Note: the PDK is modified. The flow below ran on ASAP7 with modified .lib files, in which the cells' delays, pin capacitances and power were randomly rescaled. The results are therefore not those of the original ASAP7. The other PDK files (.lef, .gds, wire RC) are unchanged.

--- src/rtl/sseg_capture.sv ---
// Seven-segment bus monitor: filters the multiplexed active-low AN/sseg/DP pins and rebuilds
// the eight 6-bit digit codes {dp, blank, hex}, with frame completion and sticky error flags.
module sseg_capture #(
    parameter int unsigned SETTLE_CYCLES = 2
) (
    input  logic       clk_i,
    input  logic       rst_i,
    input  logic [6:0] sseg_i,
    input  logic       dp_i,
    input  logic [7:0] an_i,
    input  logic       clear_err_i,
    output logic [5:0] out0_o,
    output logic [5:0] out1_o,
    output logic [5:0] out2_o,
    output logic [5:0] out3_o,
    output logic [5:0] out4_o,
    output logic [5:0] out5_o,
    output logic [5:0] out6_o,
    output logic [5:0] out7_o,
    output logic [7:0] valid_mask_o,
    output logic       frame_done_o,
    output logic       err_multi_o,
    output logic       err_pattern_o
);

    localparam logic [7:0]  SettleMax = 8'(SETTLE_CYCLES);
    localparam logic [7:0]  SettleArm = 8'(SETTLE_CYCLES - 1);
    localparam logic [15:0] SmpIdle   = {8'hFF, 7'h7F, 1'b1};
    localparam logic [6:0]  SegBlank  = 7'h7F;

    // Returns {hit, hex} for an active-low glyph pattern.
    function automatic logic [4:0] decode_glyph(input logic [6:0] seg);
        logic [4:0] res;
        case (seg)
            7'h40:   res = 5'h10;
            7'h79:   res = 5'h11;
            7'h24:   res = 5'h12;
            7'h30:   res = 5'h13;
            7'h19:   res = 5'h14;
            7'h12:   res = 5'h15;
            7'h02:   res = 5'h16;
            7'h78:   res = 5'h17;
            7'h00:   res = 5'h18;
            7'h10:   res = 5'h19;
            7'h08:   res = 5'h1A;
            7'h03:   res = 5'h1B;
            7'h46:   res = 5'h1C;
            7'h21:   res = 5'h1D;
            7'h06:   res = 5'h1E;
            7'h0E:   res = 5'h1F;
            default: res = 5'h00;
        endcase
        return res;
    endfunction

    logic [15:0] pins;
    logic [15:0] smp_q, smp_d;
    logic [7:0]  cnt_q, cnt_d;
    logic [5:0]  out_q [8];
    logic [5:0]  out_d [8];
    logic [7:0]  valid_q, valid_d;
    logic        done_q, done_d;
    logic        err_multi_q, err_multi_d;
    logic        err_pattern_q, err_pattern_d;

    logic        stable;
    logic        capture;
    logic [7:0]  smp_an;
    logic [6:0]  smp_seg;
    logic        smp_dp;
    logic [7:0]  an_act;
    logic        an_none;
    logic        an_multi;
    logic [2:0]  idx;
    logic [4:0]  glyph;
    logic        store;
    logic [5:0]  code;

    assign pins    = {an_i, sseg_i, dp_i};
    assign stable  = (pins == smp_q);
    // Fires only on the edge that reaches the threshold, so a long hold captures once.
    assign capture = stable && (cnt_q == SettleArm);

    assign smp_an   = smp_q[15:8];
    assign smp_seg  = smp_q[7:1];
    assign smp_dp   = smp_q[0];
    assign an_act   = ~smp_an;
    assign an_none  = (an_act == 8'h00);
    assign an_multi = ((an_act & (an_act - 8'd1)) != 8'h00);
    assign glyph    = decode_glyph(smp_seg);

    always_comb begin
        idx = 3'd0;
        for (int k = 0; k < 8; k++) begin
            if (an_act[k]) begin
                idx = 3'(k);
            end
        end
    end

    always_comb begin
        smp_d = pins;
        if (!stable) begin
            cnt_d = 8'd1;
        end else if (cnt_q >= SettleMax) begin
            cnt_d = SettleMax;
        end else begin
            cnt_d = cnt_q + 8'd1;
        end
    end

    always_comb begin
        out_d         = out_q;
        valid_d       = valid_q;
        done_d        = 1'b0;
        err_multi_d   = err_multi_q & ~clear_err_i;
        err_pattern_d = err_pattern_q & ~clear_err_i;
        store         = 1'b0;
        code          = 6'h00;

        if (capture && !an_none) begin
            if (an_multi) begin
                err_multi_d = 1'b1;
            end else if (smp_seg == SegBlank) begin
                store = 1'b1;
                code  = {~smp_dp, 1'b1, 4'h0};
            end else if (glyph[4]) begin
                store = 1'b1;
                code  = {~smp_dp, 1'b0, glyph[3:0]};
            end else begin
                err_pattern_d = 1'b1;
            end
        end

        if (store) begin
            out_d[idx] = code;
            if ((valid_q | an_act) == 8'hFF) begin
                done_d  = 1'b1;
                valid_d = 8'h00;
            end else begin
                valid_d = valid_q | an_act;
            end
        end
    end

    always_ff @(posedge clk_i) begin
        if (rst_i) begin
            smp_q         <= SmpIdle;
            cnt_q         <= 8'd0;
            out_q         <= '{default: 6'h00};
            valid_q       <= 8'h00;
            done_q        <= 1'b0;
            err_multi_q   <= 1'b0;
            err_pattern_q <= 1'b0;
        end else begin
            smp_q         <= smp_d;
            cnt_q         <= cnt_d;
            out_q         <= out_d;
            valid_q       <= valid_d;
            done_q        <= done_d;
            err_multi_q   <= err_multi_d;
            err_pattern_q <= err_pattern_d;
        end
    end

    assign out0_o        = out_q[0];
    assign out1_o        = out_q[1];
    assign out2_o        = out_q[2];
    assign out3_o        = out_q[3];
    assign out4_o        = out_q[4];
    assign out5_o        = out_q[5];
    assign out6_o        = out_q[6];
    assign out7_o        = out_q[7];
    assign valid_mask_o  = valid_q;
    assign frame_done_o  = done_q;
    assign err_multi_o   = err_multi_q;
    assign err_pattern_o = err_pattern_q;

endmodule

--- config.mk ---
export PLATFORM = asap7
export DESIGN_NAME = sseg_capture
export DESIGN_NICKNAME = d
export VERILOG_FILES = /design/src/rtl/sseg_capture.sv
export SDC_FILE = /design/constraint.sdc
export NUM_CORES = 1
export LEC_CHECK = 0
export BC_NLDM_LIB_FILES = /design/modified/asap7sc7p5t_AO_RVT_FF_nldm_211120.lib /design/modified/asap7sc7p5t_INVBUF_RVT_FF_nldm_220122.lib /design/modified/asap7sc7p5t_OA_RVT_FF_nldm_211120.lib /design/modified/asap7sc7p5t_SIMPLE_RVT_FF_nldm_211120.lib /design/modified/asap7sc7p5t_SEQ_RVT_FF_nldm_220123.lib
export BUFFER_PORTS_ARGS = -buffer_cell BUFx2_ASAP7_75t_R
export CAP_MARGIN = 20
export CORE_ASPECT_RATIO = 2
export CORE_MARGIN = 1
export CORE_UTILIZATION = 40
export CORNER = BC
export DETAILED_ROUTE_END_ITERATION = 8
export SLEW_MARGIN = 20
export SYNTH_ARGS = -nofsm -noshare
export SYNTH_HDL_FRONTEND = slang
export SYNTH_SLANG_ARGS = --single-unit
export TNS_END_PERCENT = 50
--- constraint.sdc ---
# times in ps, capacitances in fF
create_clock -name clk_i -period 325 [get_ports clk_i]
set_input_delay 48.75 -clock clk_i [delete_from_list [all_inputs] [get_ports clk_i]]
set_output_delay 48.75 -clock clk_i [all_outputs]
set_load 5 [all_outputs]
--- asap7_excerpts/config.mk ---
# Some lines of asap7/config.mk
# The design's config.mk overrides what is set with ?=.
export DONT_USE_CELLS          = *x1p*_ASAP7* *xp*_ASAP7*
export DONT_USE_CELLS          += SDF* ICG*
export IO_PLACER_H             ?= M4
export IO_PLACER_V             ?= M5
export PLACE_DENSITY ?= 0.60
export MIN_ROUTING_LAYER       ?= M2
export MIN_CLK_ROUTING_LAYER   ?= M4
export MAX_ROUTING_LAYER       ?= M7
--- asap7_excerpts/tech.lef ---
# Some lines of asap7/lef/asap7_tech_1x_201209.lef
LAYER M2
  TYPE ROUTING ;
  DIRECTION HORIZONTAL ;
  WIDTH 0.018 ;
  PITCH 0.045 0.036 ;
END M2
LAYER M3
  TYPE ROUTING ;
  DIRECTION VERTICAL ;
  PITCH 0.036 ;
  WIDTH 0.018 ;
END M3
LAYER M4
  TYPE ROUTING ;
  DIRECTION HORIZONTAL ;
  PITCH 0.048 ;
  WIDTH 0.024 ;
END M4
LAYER M5
  TYPE ROUTING ;
  DIRECTION VERTICAL ;
  PITCH 0.048 ;
  WIDTH 0.024 ;
END M5
LAYER M6
  TYPE ROUTING ;
  DIRECTION HORIZONTAL ;
  PITCH 0.064 ;
  WIDTH 0.032 ;
END M6
LAYER M7
  TYPE ROUTING ;
  DIRECTION VERTICAL ;
  PITCH 0.064 ;
  WIDTH 0.032 ;
  TYPE ROUTING ;
  DIRECTION VERTICAL ;
END M7
# Some lines of asap7/lef/asap7sc7p5t_28_R_1x_220121a.lef
SITE asap7sc7p5t
  CLASS CORE ;
  SIZE 0.054 BY 0.270 ;
END asap7sc7p5t
--- asap7_excerpts/setRC.tcl ---
# Some lines of asap7/setRC.tcl
# Resistance in kohm and capacitance in fF, per um of wire. Final timing uses extracted values instead.
set_layer_rc -layer M2 -resistance 4.62311E-02 -capacitance 1.84542E-01
set_layer_rc -layer M3 -resistance 3.63251E-02 -capacitance 1.53955E-01
set_layer_rc -layer M4 -resistance 2.03083E-02 -capacitance 1.89434E-01
set_layer_rc -layer M5 -resistance 1.93005E-02 -capacitance 1.71593E-01
set_layer_rc -layer M6 -resistance 1.18619E-02 -capacitance 1.76146E-01
set_layer_rc -layer M7 -resistance 1.25311E-02 -capacitance 1.47030E-01
set_wire_rc -signal -resistance 3.23151E-02 -capacitance 1.73323E-01
set_wire_rc -clock -resistance 5.13971E-02 -capacitance 1.44549E-01
--- asap7_excerpts/modified/cells.lib ---
/* Modified .lib (not the original ASAP7 values) */
/* Excerpt of the modified library that the flow read. Cells: for some kinds of gate, the type with
   the most total area after synthesis of run 1. It also covers part of the worst setup path after
   layout of run 1. Some of that path's arcs have their delay table, with only the index points near
   the path's slews and loads. Where several tables fit an arc's edges, the slowest sets its delay;
   tables that set no delay on this path are left out. The other tables are samples, cut to their
   first index points. All files have the units and conditions of the first. Everything else is left
   out. */
/* /design/modified/asap7sc7p5t_AO_RVT_FF_nldm_211120.lib (modified) */
library (asap7sc7p5t_AO_RVT_FF_nldm_211120) {
  delay_model : table_lookup;
  capacitive_load_unit (1,ff);
  leakage_power_unit : "1pW";
  time_unit : "1ps";
  voltage_unit : "1V";
  nom_voltage : 0.77;
  lu_table_template (delay_template_7x7_x1) {
    variable_1 : input_net_transition;
    variable_2 : total_output_net_capacitance;
  }
  cell (AO21x1_ASAP7_75t_R) {
    area : 0.08748;
    leakage_power () {
      value : 43.468;
    }
    pin (Y) {
      direction : output;
      function : "(A1 * A2) + (B)";
      timing () {
        related_pin : "A1";
        timing_sense : positive_unate;
        timing_type : combinational;
        cell_fall (delay_template_7x7_x1) {
          index_1 ("20, 40, 80");
          index_2 ("5.76, 11.52");
          values ( \
            "28.0847, 40.0279", \
            "32.0704, 44.0546", \
            "37.6157, 49.6053" \
          );
        }
      }
    }
    pin (A1) {
      direction : input;
      capacitance : 0.713009;
    }
    pin (A2) {
      direction : input;
      capacitance : 0.729299;
    }
    pin (B) {
      direction : input;
      capacitance : 0.729632;
    }
  }
  cell (AOI21x1_ASAP7_75t_R) {
    area : 0.11664;
    pin (Y) {
      direction : output;
      function : "(!A1 * !B) + (!A2 * !B)";
      timing () {
        related_pin : "B";
        timing_sense : negative_unate;
        timing_type : combinational;
        when : "(A1 * !A2)";
        cell_rise (delay_template_7x7_x1) {
          index_1 ("20, 40, 80");
          index_2 ("0.36, 0.72, 1.44");
          values ( \
            "9.00404, 10.1854, 12.3307", \
            "11.5187, 13.0408, 15.8606", \
            "14.9387, 16.9358, 20.4944" \
          );
        }
      }
    }
    pin (A1) {
      direction : input;
      capacitance : 1.42576;
    }
    pin (A2) {
      direction : input;
      capacitance : 1.25324;
    }
    pin (B) {
      direction : input;
      capacitance : 1.42786;
    }
  }
}
/* /design/modified/asap7sc7p5t_INVBUF_RVT_FF_nldm_220122.lib (modified) */
library (asap7sc7p5t_INVBUF_RVT_FF_nldm_211120) {
  lu_table_template (delay_template_7x7_x1) {
    variable_1 : input_net_transition;
    variable_2 : total_output_net_capacitance;
  }
  power_lut_template (power_template_7x7_x1) {
    variable_1 : input_transition_time;
    variable_2 : total_output_net_capacitance;
  }
  cell (BUFx2_ASAP7_75t_R) {
    area : 0.0729;
    leakage_power () {
      value : 34.7914;
    }
    pin (Y) {
      direction : output;
      function : "A";
      timing () {
        related_pin : "A";
        timing_sense : positive_unate;
        timing_type : combinational;
        cell_rise (delay_template_7x7_x1) {
          index_1 ("5, 10");
          index_2 ("1.44, 2.88, 5.76");
          values ( \
            "9.49642, 11.2079, 14.2427", \
            "10.6375, 12.3446, 15.3813" \
          );
        }
      }
    }
    pin (A) {
      direction : input;
      capacitance : 0.698221;
    }
  }
  cell (INVx1_ASAP7_75t_R) {
    area : 0.04374;
    leakage_power () {
      value : 19.5697;
    }
    pin (Y) {
      direction : output;
      function : "!A";
      timing () {
        related_pin : "A";
        timing_sense : negative_unate;
        timing_type : combinational;
        cell_fall (delay_template_7x7_x1) {
          index_1 ("40, 80, 160");
          index_2 ("1.44, 2.88, 5.76, 11.52");
          values ( \
            "11.3245, 16.264, 23.7074, 35.589", \
            "14.3767, 20.8983, 30.9954, 46.1404", \
            "17.9263, 26.6767, 39.884, 60.4114" \
          );
        }
      }
      internal_power () {
        related_pin : "A";
        rise_power (power_template_7x7_x1) {
          index_1 ("5, 10");
          index_2 ("0.72, 1.44");
          values ( \
            "0.171725, 0.176861", \
            "0.165342, 0.168433" \
          );
        }
      }
    }
    pin (A) {
      direction : input;
      capacitance : 0.60167;
    }
  }
}
/* /design/modified/asap7sc7p5t_OA_RVT_FF_nldm_211120.lib (modified) */
library (asap7sc7p5t_OA_RVT_FF_nldm_211120) {
  lu_table_template (delay_template_7x7_x1) {
    variable_1 : input_net_transition;
    variable_2 : total_output_net_capacitance;
  }
  power_lut_template (power_template_7x7_x1) {
    variable_1 : input_transition_time;
    variable_2 : total_output_net_capacitance;
  }
  cell (OA211x2_ASAP7_75t_R) {
    area : 0.11664;
    leakage_power () {
      value : 49.4415;
    }
    pin (Y) {
      direction : output;
      function : "(A1 * B * C) + (A2 * B * C)";
      internal_power () {
        related_pin : "C";
        when : "(!A1 * A2 * B)";
        rise_power (power_template_7x7_x1) {
          index_1 ("5, 10, 20");
          index_2 ("1.44, 2.88");
          values ( \
            "0.24429, 0.250676", \
            "0.242024, 0.248194", \
            "0.239212, 0.244425" \
          );
        }
      }
    }
    pin (A1) {
      direction : input;
      capacitance : 0.649399;
    }
    pin (A2) {
      direction : input;
      capacitance : 0.684503;
    }
    pin (B) {
      direction : input;
      capacitance : 0.52442;
    }
    pin (C) {
      direction : input;
      capacitance : 0.536713;
    }
  }
  cell (OA21x2_ASAP7_75t_R) {
    area : 0.10206;
    pin (Y) {
      direction : output;
      function : "(A1 * B) + (A2 * B)";
      timing () {
        related_pin : "A2";
        timing_sense : positive_unate;
        timing_type : combinational;
        cell_fall (delay_template_7x7_x1) {
          index_1 ("40, 80");
          index_2 ("11.52, 23.04, 46.08");
          values ( \
            "29.6515, 39.7329, 59.5488", \
            "34.8377, 45.0335, 64.9214" \
          );
        }
      }
    }
    pin (A1) {
      direction : input;
      capacitance : 0.742028;
    }
    pin (A2) {
      direction : input;
      capacitance : 0.778188;
    }
    pin (B) {
      direction : input;
      capacitance : 0.763585;
    }
  }
}
/* /design/modified/asap7sc7p5t_SIMPLE_RVT_FF_nldm_211120.lib (modified) */
library (asap7sc7p5t_SIMPLE_RVT_FF_nldm_250407) {
  lu_table_template (delay_template_7x7) {
    variable_1 : input_net_transition;
    variable_2 : total_output_net_capacitance;
  }
  cell (AND3x1_ASAP7_75t_R) {
    area : 0.08748;
    cell_leakage_power : 34.8204;
    leakage_power () {
      value : 34.8204;
    }
    pin (Y) {
      direction : output;
      function : "(A * B * C)";
      timing () {
        related_pin : "B";
        timing_sense : positive_unate;
        timing_type : combinational;
        cell_fall (delay_template_7x7) {
          index_1 ("10, 20, 40");
          index_2 ("0.72, 1.44, 2.88, 5.76");
          values ( \
            "12.4947, 14.4225, 17.9346, 24.6822", \
            "15.1641, 17.1399, 20.6945, 27.4595", \
            "18.8253, 20.8739, 24.4796, 31.3095" \
          );
        }
      }
    }
    pin (A) {
      direction : input;
      capacitance : 0.731721;
    }
    pin (B) {
      direction : input;
      capacitance : 0.685941;
    }
    pin (C) {
      direction : input;
      capacitance : 0.722867;
    }
  }
  cell (NAND2x1_ASAP7_75t_R) {
    area : 0.08748;
    cell_leakage_power : 61.3392;
    leakage_power () {
      value : 61.3392;
    }
    pin (Y) {
      direction : output;
      function : "(!A) + (!B)";
      timing () {
        related_pin : "A";
        timing_sense : negative_unate;
        timing_type : combinational;
        cell_rise (delay_template_7x7) {
          index_1 ("5, 10, 20");
          index_2 ("0.72, 1.44, 2.88");
          values ( \
            "6.9019, 8.68391, 12.1479", \
            "8.36064, 10.1533, 13.6409", \
            "10.9419, 13.0749, 16.7" \
          );
        }
      }
    }
    pin (A) {
      direction : input;
      capacitance : 1.26241;
    }
    pin (B) {
      direction : input;
      capacitance : 1.26424;
    }
  }
  cell (NOR2x1_ASAP7_75t_R) {
    area : 0.08748;
    cell_leakage_power : 29.3587;
    leakage_power () {
      value : 29.3587;
    }
    pin (Y) {
      direction : output;
      function : "(!A * !B)";
      timing () {
        related_pin : "A";
        timing_sense : negative_unate;
        timing_type : combinational;
        cell_rise (delay_template_7x7) {
          index_1 ("5, 10, 20");
          index_2 ("0.72, 1.44, 2.88");
          values ( \
            "5.97205, 7.63477, 10.8868", \
            "7.04476, 8.76055, 12.0289", \
            "8.42676, 10.4725, 14.1041" \
          );
        }
      }
    }
    pin (A) {
      direction : input;
      capacitance : 1.10033;
    }
    pin (B) {
      direction : input;
      capacitance : 1.11523;
    }
  }
  cell (OR2x2_ASAP7_75t_R) {
    area : 0.08748;
    cell_leakage_power : 72.6233;
    leakage_power () {
      value : 72.6233;
    }
    pin (Y) {
      direction : output;
      function : "(A) + (B)";
    }
    pin (A) {
      direction : input;
      capacitance : 0.591343;
    }
    pin (B) {
      direction : input;
      capacitance : 0.589203;
    }
  }
  cell (OR4x1_ASAP7_75t_R) {
    area : 0.10206;
    pin (Y) {
      direction : output;
      function : "(A) + (B) + (C) + (D)";
      timing () {
        related_pin : "A";
        timing_sense : positive_unate;
        timing_type : combinational;
        cell_fall (delay_template_7x7) {
          index_1 ("5, 10, 20");
          index_2 ("1.44, 2.88, 5.76");
          values ( \
            "27.7694, 33.0909, 42.0402", \
            "28.9595, 34.2691, 43.2178", \
            "32, 37.3041, 46.2602" \
          );
        }
      }
    }
    pin (A) {
      direction : input;
      capacitance : 0.676638;
    }
    pin (B) {
      direction : input;
      capacitance : 0.632054;
    }
    pin (C) {
      direction : input;
      capacitance : 0.630704;
    }
    pin (D) {
      direction : input;
      capacitance : 0.649356;
    }
  }
  cell (TIELOx1_ASAP7_75t_R) {
    area : 0.04374;
    cell_leakage_power : 0.755773;
    leakage_power () {
      value : 0.755773;
    }
    pin (L) {
      direction : output;
      function : "0";
    }
  }
  cell (XOR2x2_ASAP7_75t_R) {
    area : 0.16038;
    cell_leakage_power : 72.5512;
    leakage_power () {
      value : 72.5512;
    }
    pin (Y) {
      direction : output;
      function : "(A * !B) + (!A * B)";
      timing () {
        related_pin : "A";
        timing_sense : non_unate;
        timing_type : combinational;
        cell_rise (delay_template_7x7) {
          index_1 ("5, 10, 20");
          index_2 ("1.44, 2.88");
          values ( \
            "20.8891, 23.227", \
            "22.216, 24.5576", \
            "24.5237, 26.8672" \
          );
        }
      }
    }
    pin (A) {
      direction : input;
      capacitance : 1.05558;
    }
    pin (B) {
      direction : input;
      capacitance : 1.14664;
    }
  }
}
/* /design/modified/asap7sc7p5t_SEQ_RVT_FF_nldm_220123.lib (modified) */
library (asap7sc7p5t_SEQ_RVT_FF_nldm_220123) {
  lu_table_template (delay_template_7x7) {
    variable_1 : input_net_transition;
    variable_2 : total_output_net_capacitance;
  }
  power_lut_template (passive_power_template_7x1) {
    variable_1 : input_transition_time;
  }
  cell (DFFHQNx1_ASAP7_75t_R) {
    area : 0.2916;
    leakage_power () {
      value : 73.842;
    }
    pin (QN) {
      direction : output;
      function : "IQN";
      timing () {
        related_pin : "CLK";
        timing_sense : non_unate;
        timing_type : rising_edge;
        cell_rise (delay_template_7x7) {
          index_1 ("10, 20, 40");
          index_2 ("5.76, 11.52, 23.04");
          values ( \
            "72.3646, 94.0858, 135.423", \
            "75.8728, 97.5743, 138.924", \
            "80.9169, 102.618, 143.974" \
          );
        }
      }
    }
    pin (CLK) {
      direction : input;
      capacitance : 0.50635;
      internal_power () {
        when : "(!D * !QN)";
        fall_power (passive_power_template_7x1) {
          index_1 ("5, 10, 20");
          values ( \
            "0.627747, 0.62268, 0.61817" \
          );
        }
      }
    }
    pin (D) {
      direction : input;
      capacitance : 0.602709;
    }
    ff (IQN,IQNN) {
      clocked_on : "CLK";
      next_state : "!D";
    }
  }
}
Results with the modified .lib:
## Cells and area after synthesis of run 1, for the excerpt's cell types

Cells by type:

| cell type | count | total area (um^2) |
|---|---|---|
| DFFHQNx1 | 83 | 24.203 |
| OA211x2 | 35 | 4.082 |
| INVx1 | 80 | 3.499 |
| AO21x1 | 37 | 3.237 |
| XOR2x2 | 14 | 2.245 |
| OR2x2 | 25 | 2.187 |
| AND3x1 | 16 | 1.400 |
| NOR2x1 | 16 | 1.400 |
| BUFx2 | 18 | 1.312 |
| AOI21x1 | 10 | 1.166 |
| OA21x2 | 9 | 0.919 |
| OR4x1 | 9 | 0.919 |
| NAND2x1 | 8 | 0.700 |
| TIELOx1 | 1 | 0.044 |
| types not in the excerpt (21) | 86 | 10.235 |
| all cells | 447 | 57.547 |

## Cell delays on the worst setup path of the routed design of run 1

Loads are pin plus wire capacitance. Wire resistance can move a delay away from a plain table lookup.

- Kind: flip-flop to flip-flop
- Clock arrival at the launching flip-flop: 36.6 ps

Arcs:

| cell type | arc | edge in and out | input wire delay (ps) | input transition (ps) | load capacitance (fF) | cell delay (ps) | arrival at the output (ps) |
|---|---|---|---|---|---|---|---|
| DFFHQNx1 | CLK->QN | rise->rise | 0.0 | 16.0 | 6.67 | 77.3 | 113.9 |
| INVx1 | A->Y | rise->fall | 1.6 | 66.1 | 4.56 | 24.5 | 140.0 |
| AND3x1 | B->Y | fall->fall | 0.1 | 33.7 | 1.95 | 20.9 | 161.0 |
| AO32x1 | A3->Y | fall->fall | 0.1 | 13.4 | 1.02 | 22.1 | 183.2 |
| OR4x1 | A->Y | fall->fall | 0.1 | 9.0 | 5.67 | 42.3 | 225.6 |
| OA21x2 | A2->Y | fall->fall | 0.6 | 40.1 | 13.58 | 30.5 | 256.7 |
| AO21x1 | A1->Y | fall->fall | 1.6 | 30.7 | 11.41 | 40.6 | 298.8 |
| AOI21x1 | B->Y | fall->rise | 2.3 | 57.0 | 0.67 | 14.5 | 315.6 |

- Arrival: 315.6 ps
- Data required time: 346.3 ps
- Path slack: 30.6 ps

Results with the modified .lib:
==> impl_results.md, run 1 <==
* Outcome: finished clean
* Footprint of the multi-input gates at about 27 um2
* NumNets Final at between 500 and 600
* Horiz. Die Dim at 10.5 um
* Distinct cells, synth at 35
* Maximum VDD drop at 3.08 mV
* Grt total ovfl at 0
* M4 WL at about 70 um
* Relative slew margins at about three quarters
* CP startpoint: smp_q[2]
* Worst setup EP type: register
* Largest family of logic cells by synthesized area: compound AO/OA/AOI/OAI gates
* # diodes at 0
* Mapped Area at between 50 and 60 um2
* Post-route DRC at 0
* Core footprint at ~140 um2
* Fin crit share at between 90% and 100%
* CTS resizes at 0
* Syn Area/Cell at 0.129 um2
* Synthesized flop and latch total at between 80 and 90
* CP bufs+invs at 1
* Routed wire length at 1220 um
* Max Cap Violations at 0
* Initial DRC count at 75
* Number of global-route vias before repair at ~4000
* Tot Pwr at approximately 710 uW
* Finished Layout Cells at roughly 660
* Avg WL per Cell at about 1.9 um
* Pin count of the biggest net entering global routing at 42
* Post-CTS Hold Fix Bufs at 0
* # fillers at between 800 and 900
* Total CTS buffers at 9
* DP HPWL at approximately 1000 um
* Xor/xnor share of the synthesized area at 4.81%
* GPL Wtd Cong at ~0.53
* Critical path class: reg -> reg
* DRT Pass-1 Iters at 4
* Primary FF master, synth: DFFHQNx1
* Util after Layout at between 40% and 50%
* YS warnings at 1
* RR Startpoint: smp_q[2]
* Hold WS at approximately 21 ps
* GRT Util Overall at under 10%
* CTS tree: built
* Slowest cell delay on critical path at 77 ps
* Delay-heaviest family, CP: compound AO/OA/AOI/OAI gates
* Final setup fails at 0
* CP required at around 350 ps
* Share of layout cells above drive strength 1 at approximately 40%
* CP startpoint kind: register
* DRT M2 WL at around 400 um
* Area delta synth->final at 18.1%
* Fmax at between 3 and 4 GHz
* Critical Path AT at around 320 ps
* Crit-path slowest cell: DFFHQNx1
* IO Count at 78
* Routed Antenna Nets at 0
* Top routing layer in use: M5
* Clk sinks at a little over 80
* Syn Inst Count at approximately 450
* Number of vias per cell at approximately 6.2
* Num rows at 62
* Hold wc startpoint: clear_err_i
* H-tree levels at 3
* Register clock-pin slew on the reported worst setup and hold paths at between 15 and 20 ps
* Worst slew pin tran at just under 80 ps
* RSZ-0062 raised after global routing: no
* Later-pin clock latency in the skew report at around 37 ps
* Adder-cell share of the synthesized area at 0%
* Via count at 4075
* Final worst path period need at approximately 290 ps
* Clk_skew at about 3.9 ps
* Worst min-delay path class: in -> reg
* Compound-gate portion of the synthesized area at between 20% and 30%
* Sequential area share after synthesis at between 40% and 50%
* Simple-Gate Fraction of Synth Area at 20.9%
* Pwr dens at between 10000 and 15000 nW/um2
* Die Area at ~200 um2
* Register area at between 20 and 25 um2
* Max clock buf depth at 2
* Worst-path cell chain: INVx1 -> AND3x1 -> AO32x1 -> OR4x1 -> OA21x2 -> AO21x1 -> AOI21x1
* Die H at approximately 19 um
* Initial Utilization at around two fifths
* Max Slew Vio Count at 0
* Hold Fails Final Rpt at 0
* Cell count after placement at between 600 and 700
* First-pass GRT wire length at about 2000 um
* Total Neg Setup Slack at 0 ps
* Root buf cell: BUFx4
* Leakage power at ~0.022 uW
* Crit-path max FO at 11
* Post-CTS Setup Bufs at 0
* Async S/R FF share, synth at 0%
* Port bufs at just under 80
* Routed wl M3 at about 700 um
## placed cells by master (no fill, tap or decap), types with 6 or more instances in the layout
master / synthesis / final
AND2x2: 11 / 11
AND3x1: 16 / 16
AND4x1: 9 / 9
AND5x1: 10 / 10
AO21x1: 37 / 37
AOI211x1: 6 / 6
AOI21x1: 10 / 10
BUFx2: 18 / 77
BUFx3: 6 / 16
BUFx4: 0 / 9
DFFHQNx1: 83 / 83
INVx1: 80 / 80
NAND2x1: 8 / 8
NOR2x1: 16 / 16
OA211x2: 35 / 35
OA21x2: 9 / 9
OR2x2: 25 / 25
OR3x1: 8 / 8
OR4x1: 9 / 9
TIELOx1: 1 / 6
XOR2x2: 14 / 14
## routing by layer
layer / up-vias / track usage, %
M1: 1660 / -
M2: 2185 / 14.0
M3: 186 / 18.2
M4: 44 / 2.20
M5: 0 / 2.52
M6: 0 / 0
M7: - / 0
## sequential cells by signal, summed over array words and instances (netlist names)
| register | flops |
|---|---|
| err_multi_o | 1 |
| out3_o | 6 |
| out0_o | 6 |
| out6_o | 6 |
| out1_o | 6 |
| err_pattern_o | 1 |
| smp_q | 16 |
| out7_o | 6 |
| valid_mask_o | 8 |
| out5_o | 6 |
| out4_o | 6 |
| out2_o | 6 |
| frame_done_o | 1 |
| cnt_q | 8 |
## worst register-to-register path, delay by kind of cell (launching register included)
kind	cells	stage delay (ps)
compound gates	4	112
flops	1	77
simple gates	2	63
buf+inv	1	26
## Yosys cell counts (4+ instances only)
master	instances	area (um2)
AND2x2	11	0.962
AND3x1	16	1.40
AND4x1	9	0.919
AND5x1	10	1.17
AO21x1	37	3.24
AO22x1	4	0.525
AO32x1	5	0.583
AOI211x1	6	1.05
AOI21x1	10	1.17
BUFx2	18	1.31
BUFx3	6	0.525
DFFHQNx1	83	24.2
INVx1	80	3.50
NAND2x1	8	0.700
NOR2x1	16	1.40
NOR3x1	4	0.642
OA211x2	35	4.08
OA21x2	9	0.919
OR2x2	25	2.19
OR3x1	8	0.700
OR4x1	9	0.919
XOR2x2	14	2.25
## metrics by stage
step	instance area [um2]	setup slack, ps
after global routing	67.9	23.6
final	67.9	30.6
after CTS	67.9	32.5
after detailed placement	65.9	31.8
after floorplan	57.8	55.6
after global placement	65.9	35.1
## power by group
| part | switching (uW) | internal (uW) |
|---|---|---|
| clock | 142 | 157 |
| combinational | 39.4 | 35.0 |
| sequential | 5.33 | 333 |
## logic make-up after synthesis
| kind of cell | count (synthesis) |
|---|---|
| other cells | 1 |
| xor+xnor | 17 |
| compound gates | 113 |
| simple gates | 124 |
| buf+inv | 109 |
| flops | 83 |
## final cells by class
cell class	count	area share, %
multi-input combinational	254	40.2
sequential	83	35.6
timing repair buffer	93	10.3
tap	124	5.32
inverter	80	5.15
clock buffer	12	2.25
clock inverter	3	0.773
tie	6	0.386
## worst paths after layout
| check | to | slack (ps) | cells past startpoint |
|---|---|---|---|
| setup / recovery | valid_mask_o[2] | 31 | 7 |
| hold / removal | err_multi_o | 21 | 3 |
| setup reg to reg | valid_mask_o[2] | 31 | 7 |
| hold reg to reg | valid_mask_o[2] | 47 | 1 |
Note: power is estimated with default switching activity, not from simulation.
==> run 2, diff against run 1 <==
Settings changed: CORE_UTILIZATION 40 to 50, PLACE_DENSITY set to 0.74.
Results with the modified .lib:
==> impl_results.md, run 2 (synthesis results as in run 1) <==
* Critical path class: reg -> reg
* Most flops, register: smp_q
* Critical Path AT at 327 ps (+11 ps)
* Final worst path period need at 305 ps (+10.8 ps)
* NumNets Final at 548 (+0.37%)
* Util after Layout at 60.5% (+12 points)
* Crit-path max FO at 21 (+10)
* Worst min-delay path class: in -> reg
* P_int at 481 uW (-8.4%)
* Relative slew margins at 76.4% (+0.75 points)
* Area delta synth->final at 17.2%
* Footprint of the multi-input gates at 27.3 um2 (unchanged)
* Leakage power at 0.0224 uW (-0.22%)
* Flop pwr share at 50.5% (+3.0 points)
* Switching Share at 28.0% (+1.7 points)
* Port bufs at 77 (unchanged)
* Maximum VDD drop at 3.08 mV (about the same)
* Clk sinks at 83 (unchanged)
* Number of flip-flops in the largest register at 16 (unchanged)
* Clock power frac at 38.1% (-4.0 points)
* Post-CTS Setup Bufs at 0 (unchanged)
* DP HPWL at 931 um (-4.5%)
* Horiz. Die Dim at 9.59 um (-8.5%)
* Worst slew pin tran at 75.4 ps (-2.40 ps)
* Max Slew Vio Count at 0 (unchanged)
* Worst setup EP type: register
* Max Cap Violations at 0 (unchanged)
* Register clock-pin slew on the reported worst setup and hold paths at 14 ps (-2 ps)
* Die H at 17.2 um (-9.5%)
* Outcome: finished clean
* Post-route DRC at 0 (unchanged)
* Die Area at 165 um2 (-17%)
* Num rows at 55 (-11%)
* Core footprint at 111 um2 (-21%)
* Share of layout cells above drive strength 1 at 39.4% (+0.23 points)
* H-tree levels at 3 (unchanged)
* Initial DRC count at 89 (+19%)
* First-pass GRT wire length at 1870 um (-4.4%)
* Root buf cell: BUFx4
* DP Area at 65.7 um2 (-0.35%)
* # diodes at 0 (unchanged)
* Hold Fails Final Rpt at 0 (unchanged)
* CTS tree: built
* Clk_skew at 2.73 ps (-1.19 ps)
* Most frequent cells in the layout: 83 x DFFHQNx1, 80 x INVx1, 77 x BUFx2
* Via count at 4131 (+1.4%)
* Routed Antenna Nets at 0 (unchanged)
* Routed wire length at 1160 um (-5.2%)
* Grt total ovfl at 0 (unchanged)
* CP required at 347 ps (about the same)
* Most common cell after layout, fill and taps aside: DFFHQNx1
* Total Neg Setup Slack at 0 ps (unchanged)
* Switching Power at 187 uW (about the same)
* GRT Util Overall at 8.92% (+1.2 points)
* Max clock buf depth at 2 (unchanged)
* Final setup fails at 0 (unchanged)
* CP startpoint kind: register
* Comb pwr share at 11.4% (+1.0 points)
* Initial Utilization at 51.6% (+11 points)
* Later-pin clock latency in the skew report at 36 ps (about the same)
* Number of vias per cell at 6.42 (+3.3%)
* Pin count of the biggest net entering global routing at 42 (unchanged)
* RSZ-0062 raised after global routing: no
* Finished Cell Area at 67.4 um2 (-0.77%)
* Pwr dens at 9910 nW/um2 (-5.5%)
* DRT Pass-1 Iters at 4 (unchanged)
* GPL Wtd Cong at 0.544 (+1.9%)
* Register area at 24.2 um2 (unchanged)
* CTS resizes at 0 (unchanged)
* IO Count at 78 (unchanged)
* Fmax at 3.28 GHz (-3.5%)
* Post-CTS Hold Fix Bufs at 0 (unchanged)
* Total CTS buffers at 9 (unchanged)
* Number of global-route vias before repair at 4064 (+2.0%)
* # fillers at 646 (-20%)
* Avg WL per Cell at 1.80 um (-3.5%)
* Fin crit share at 93.9% (+3.3 points)
-- run 2: changes by cell type in the layout (fill, tap and decap cells not counted), sizes merged --
cell	delta
INV	+2
-- run 2: power by group through the flow --
| stage | sequential (uW) | combinational, uW | clock (uW) |
|---|---|---|---|
| 3_5_place_dp | 348 | 75.5 | 0 |
| 2_1_floorplan | 349 | 59.7 | 0 |
| 4_1_cts | 338 | 75.6 | 255 |
| 3_3_place_gp | 348 | 74.9 | 0 |
| 5_1_grt | 338 | 78.6 | 265 |
| 6_report | 337 | 75.8 | 255 |
-- run 2: critical path: stages, from the launching register on --
cell	delay, ps
DFFHQNx1	74
OR4x1	48
OR4x1	34
AND3x2	18
AND4x2	22
OA21x2	31
AO21x1	44
AOI21x1	15
-- run 2: worst paths after layout --
check	from	endpoint	slack, ps	cells past startpoint
worst min register to register	valid_mask_o[2]	valid_mask_o[2]	47	1
worst max-delay path	smp_q[9]	valid_mask_o[5]	20	7
worst max register to register	smp_q[9]	valid_mask_o[5]	20	7
worst min-delay path	clear_err_i	err_multi_o	22	3
-- run 2: routing by layer --
layer  GRT usage (%)  vias to the layer above  part of all wire [%]  wire length, um
M7                 0                        -                     0                0
M6                 0                        0                     0                0
M5              3.01                        0                   3.5               41
M4              3.14                       51                   7.9               91
M3              20.9                      221                    58              669
M2              15.8                     2195                    31              356
M1                 -                     1664                     -                -
-- run 2: per-stage QoR --
stage	setup WS (ps)	power, uW	std cells	hold WS, ps
after global routing	11.7	681	643	20.5
final	19.8	668	643	21.8
after CTS	20.7	668	643	20.7
after global placement	27.5	423	628	46.2
after floorplan	55.6	409	452	45.1
after detailed placement	23.1	424	628	46.6
-- run 2: area by class of cell --
class                      instances  share of cell area, %
clock buffer                      10                   1.58
clock inverter                     5                   1.04
inverter                          80                   5.19
multi-input combinational        254                   40.5
sequential                        83                   35.9
tap                              110                   4.76
tie                                6                  0.389
timing repair buffer              95                   10.7
==> run 3, diff against run 2 <==
Settings changed: CORE_UTILIZATION 50 to 57, PLACE_DENSITY 0.74 to 0.82.
Results with the modified .lib:
==> impl_results.md, run 3 (synthesis results as in run 1) <==
* Most flops, register: smp_q
* Post-CTS Setup Bufs at 0 (unchanged)
* Root buf cell: BUFx4
* Max clock buf depth at 2 (unchanged)
* NumNets Final at 545 (-0.55%)
* Number of flip-flops in the largest register at 16 (unchanged)
* Worst slew pin tran at 78.1 ps (+2.67 ps)
* Pin count of the biggest net entering global routing at 42 (unchanged)
* CTS resizes at 0 (unchanged)
* GPL Wtd Cong at 0.530 (-2.6%)
* # diodes at 0 (unchanged)
* Clk sinks at 83 (unchanged)
* Util after Layout at 67.9% (+7.4 points)
* Post-route DRC at 0 (unchanged)
* Number of vias per cell at 6.49 (+0.94%)
* Most frequent CP cell: AND2x2
* Max Slew Vio Count at 0 (unchanged)
* Post-CTS Hold Fix Bufs at 0 (unchanged)
* Final worst path period need at 308 ps (+2.77 ps)
* DP Area at 65.2 um2 (-0.67%)
* Later-pin clock latency in the skew report at 36 ps (about the same)
* DRT Pass-1 Iters at 4 (unchanged)
* Initial Utilization at 57.9% (+6.3 points)
* Worst-path cell chain: AND2x2 -> AND2x2 -> AO32x1 -> OR4x1 -> OA21x2 -> AO21x1 -> AOI21x1
* Worst setup EP type: register
* Outcome: finished clean
* H-tree levels at 3 (unchanged)
* Finished Layout Cells at 635 (-1.2%)
* Initial DRC count at 113 (+27%)
* Most common cell after layout, fill and taps aside: DFFHQNx1
* Max Cap Violations at 0 (unchanged)
* Worst min-delay path class: in -> reg
* FF-to-FF setup slack at 17 ps (-3 ps)
* Avg WL per Cell at 1.80 um (+0.12%)
* Grt total ovfl at 0 (unchanged)
* Critical path class: reg -> reg
* Pwr dens at 10900 nW/um2 (+10%)
* CTS tree: built
* Clk_skew at 3.00 ps (+0.270 ps)
* GRT Util Overall at 10.0% (+1.1 points)
* Number of global-route vias before repair at 4021 (-1.1%)
* Hold WS at 21.1 ps (-0.699 ps)
* Die Area at 148 um2 (-10%)
* Maximum VDD drop at 4.20 mV (+36%)
* Routed wire length at 1150 um (-1.1%)
* Core footprint at 99.3 um2 (-11%)
* Total CTS buffers at 9 (unchanged)
* Via count at 4118 (-0.31%)
* Total Neg Setup Slack at 0 ps (unchanged)
* Final setup fails at 0 (unchanged)
* Crit-path slowest cell: DFFHQNx1
* Area delta synth->final at 17.2% (about the same)
* Relative slew margins at 75.6% (-0.83 points)
* CP startpoint kind: register
* Hold Fails Final Rpt at 0 (unchanged)
* Share of layout cells above drive strength 1 at 39.2% (-0.23 points)
* Crit-path max FO at 21 (unchanged)
* # fillers at 551 (-15%)
* Routed Antenna Nets at 0 (unchanged)
* Port bufs at 77 (unchanged)
* Die H at 16.2 um (-5.6%)
* Horiz. Die Dim at 9.10 um (-5.0%)
* DP HPWL at 911 um (-2.1%)
* Footprint of the multi-input gates at 27.3 um2 (unchanged)
* IO Count at 78 (unchanged)
* Cell count after placement at 619 (-1.4%)
* Finished Cell Area at 67.4 um2 (about the same)
* Register clock-pin slew on the reported worst setup and hold paths at 14 ps (about the same)
* Slowest cell delay on critical path at 75 ps (about the same)
* Num rows at 52 (-5.5%)
* Fin crit share at 94.8% (+0.85 points)
* Register area at 24.2 um2 (unchanged)
* Most frequent cells in the layout: 83 x DFFHQNx1, 80 x INVx1, 77 x BUFx2
* RSZ-0062 raised after global routing: no
* Leakage power at 0.0225 uW (+0.33%)
* CP required at 346 ps (about the same)
* Fmax at 3.25 GHz (-0.90%)
* Critical Path AT at 329 ps (+2 ps)
* First-pass GRT wire length at 1850 um (-1.0%)
==> run 3: cell type report <==
| type | instances | share of cell area, % |
|---|---|---|
| Clock buffer | 14 | 2.70 |
| Clock inverter | 2 | 0.605 |
| Inverter | 80 | 5.19 |
| Multi-Input combinational cell | 254 | 40.5 |
| Sequential cell | 83 | 35.9 |
| Tap cell | 104 | 4.50 |
| Tie cell | 6 | 0.389 |
| Timing Repair Buffer | 92 | 10.3 |
==> run 3: layer usage <==
| layer | track usage (%) | vias up | wire length [um] | share of wire, % |
|---|---|---|---|---|
| M7 | 0 | - | 0 | 0 |
| M3 | 23.7 | 225 | 667 | 58 |
| M4 | 3.34 | 46 | 93 | 8.1 |
| M2 | 17.9 | 2188 | 350 | 31 |
| M1 | - | 1659 | - | - |
| M5 | 3.05 | 0 | 35 | 3.1 |
| M6 | 0 | 0 | 0 | 0 |
==> run 3: path summary, 6_finish.rpt <==
| kind | startpoint | end | depth (start not counted) |
|---|---|---|---|
| min reg2reg | valid_mask_o[4] | valid_mask_o[4] | 1 |
| max | smp_q[6] | valid_mask_o[5] | 7 |
| max reg2reg | smp_q[6] | valid_mask_o[5] | 7 |
| min | clear_err_i | err_multi_o | 3 |
==> run 3: power by group <==
part / switching, uW / internal, uW / leakage [uW] / total, uW
Sequential: 5.35 / 333 / 0.00646 / 338
Combinational: 39.0 / 34.7 / 0.0154 / 73.7
Clock: 142 / 182 / 0.000709 / 324
==> run 3: critical path: cells and delay by family, from the launching register on <==
family             cells  cell delay [ps]
DFF                    1               75
AOI/OAI and AO/OA      4              117
and+or+nand+nor        3               96
==> run 3: per-stage QoR <==
stage | worst slack, ps | power [uW]
after floorplan | 55.6 | 409
after global placement | 26.1 | 421
after detailed placement | 21.0 | 422
after CTS | 19.2 | 736
after global routing | 8.76 | 750
final | 17.0 | 735
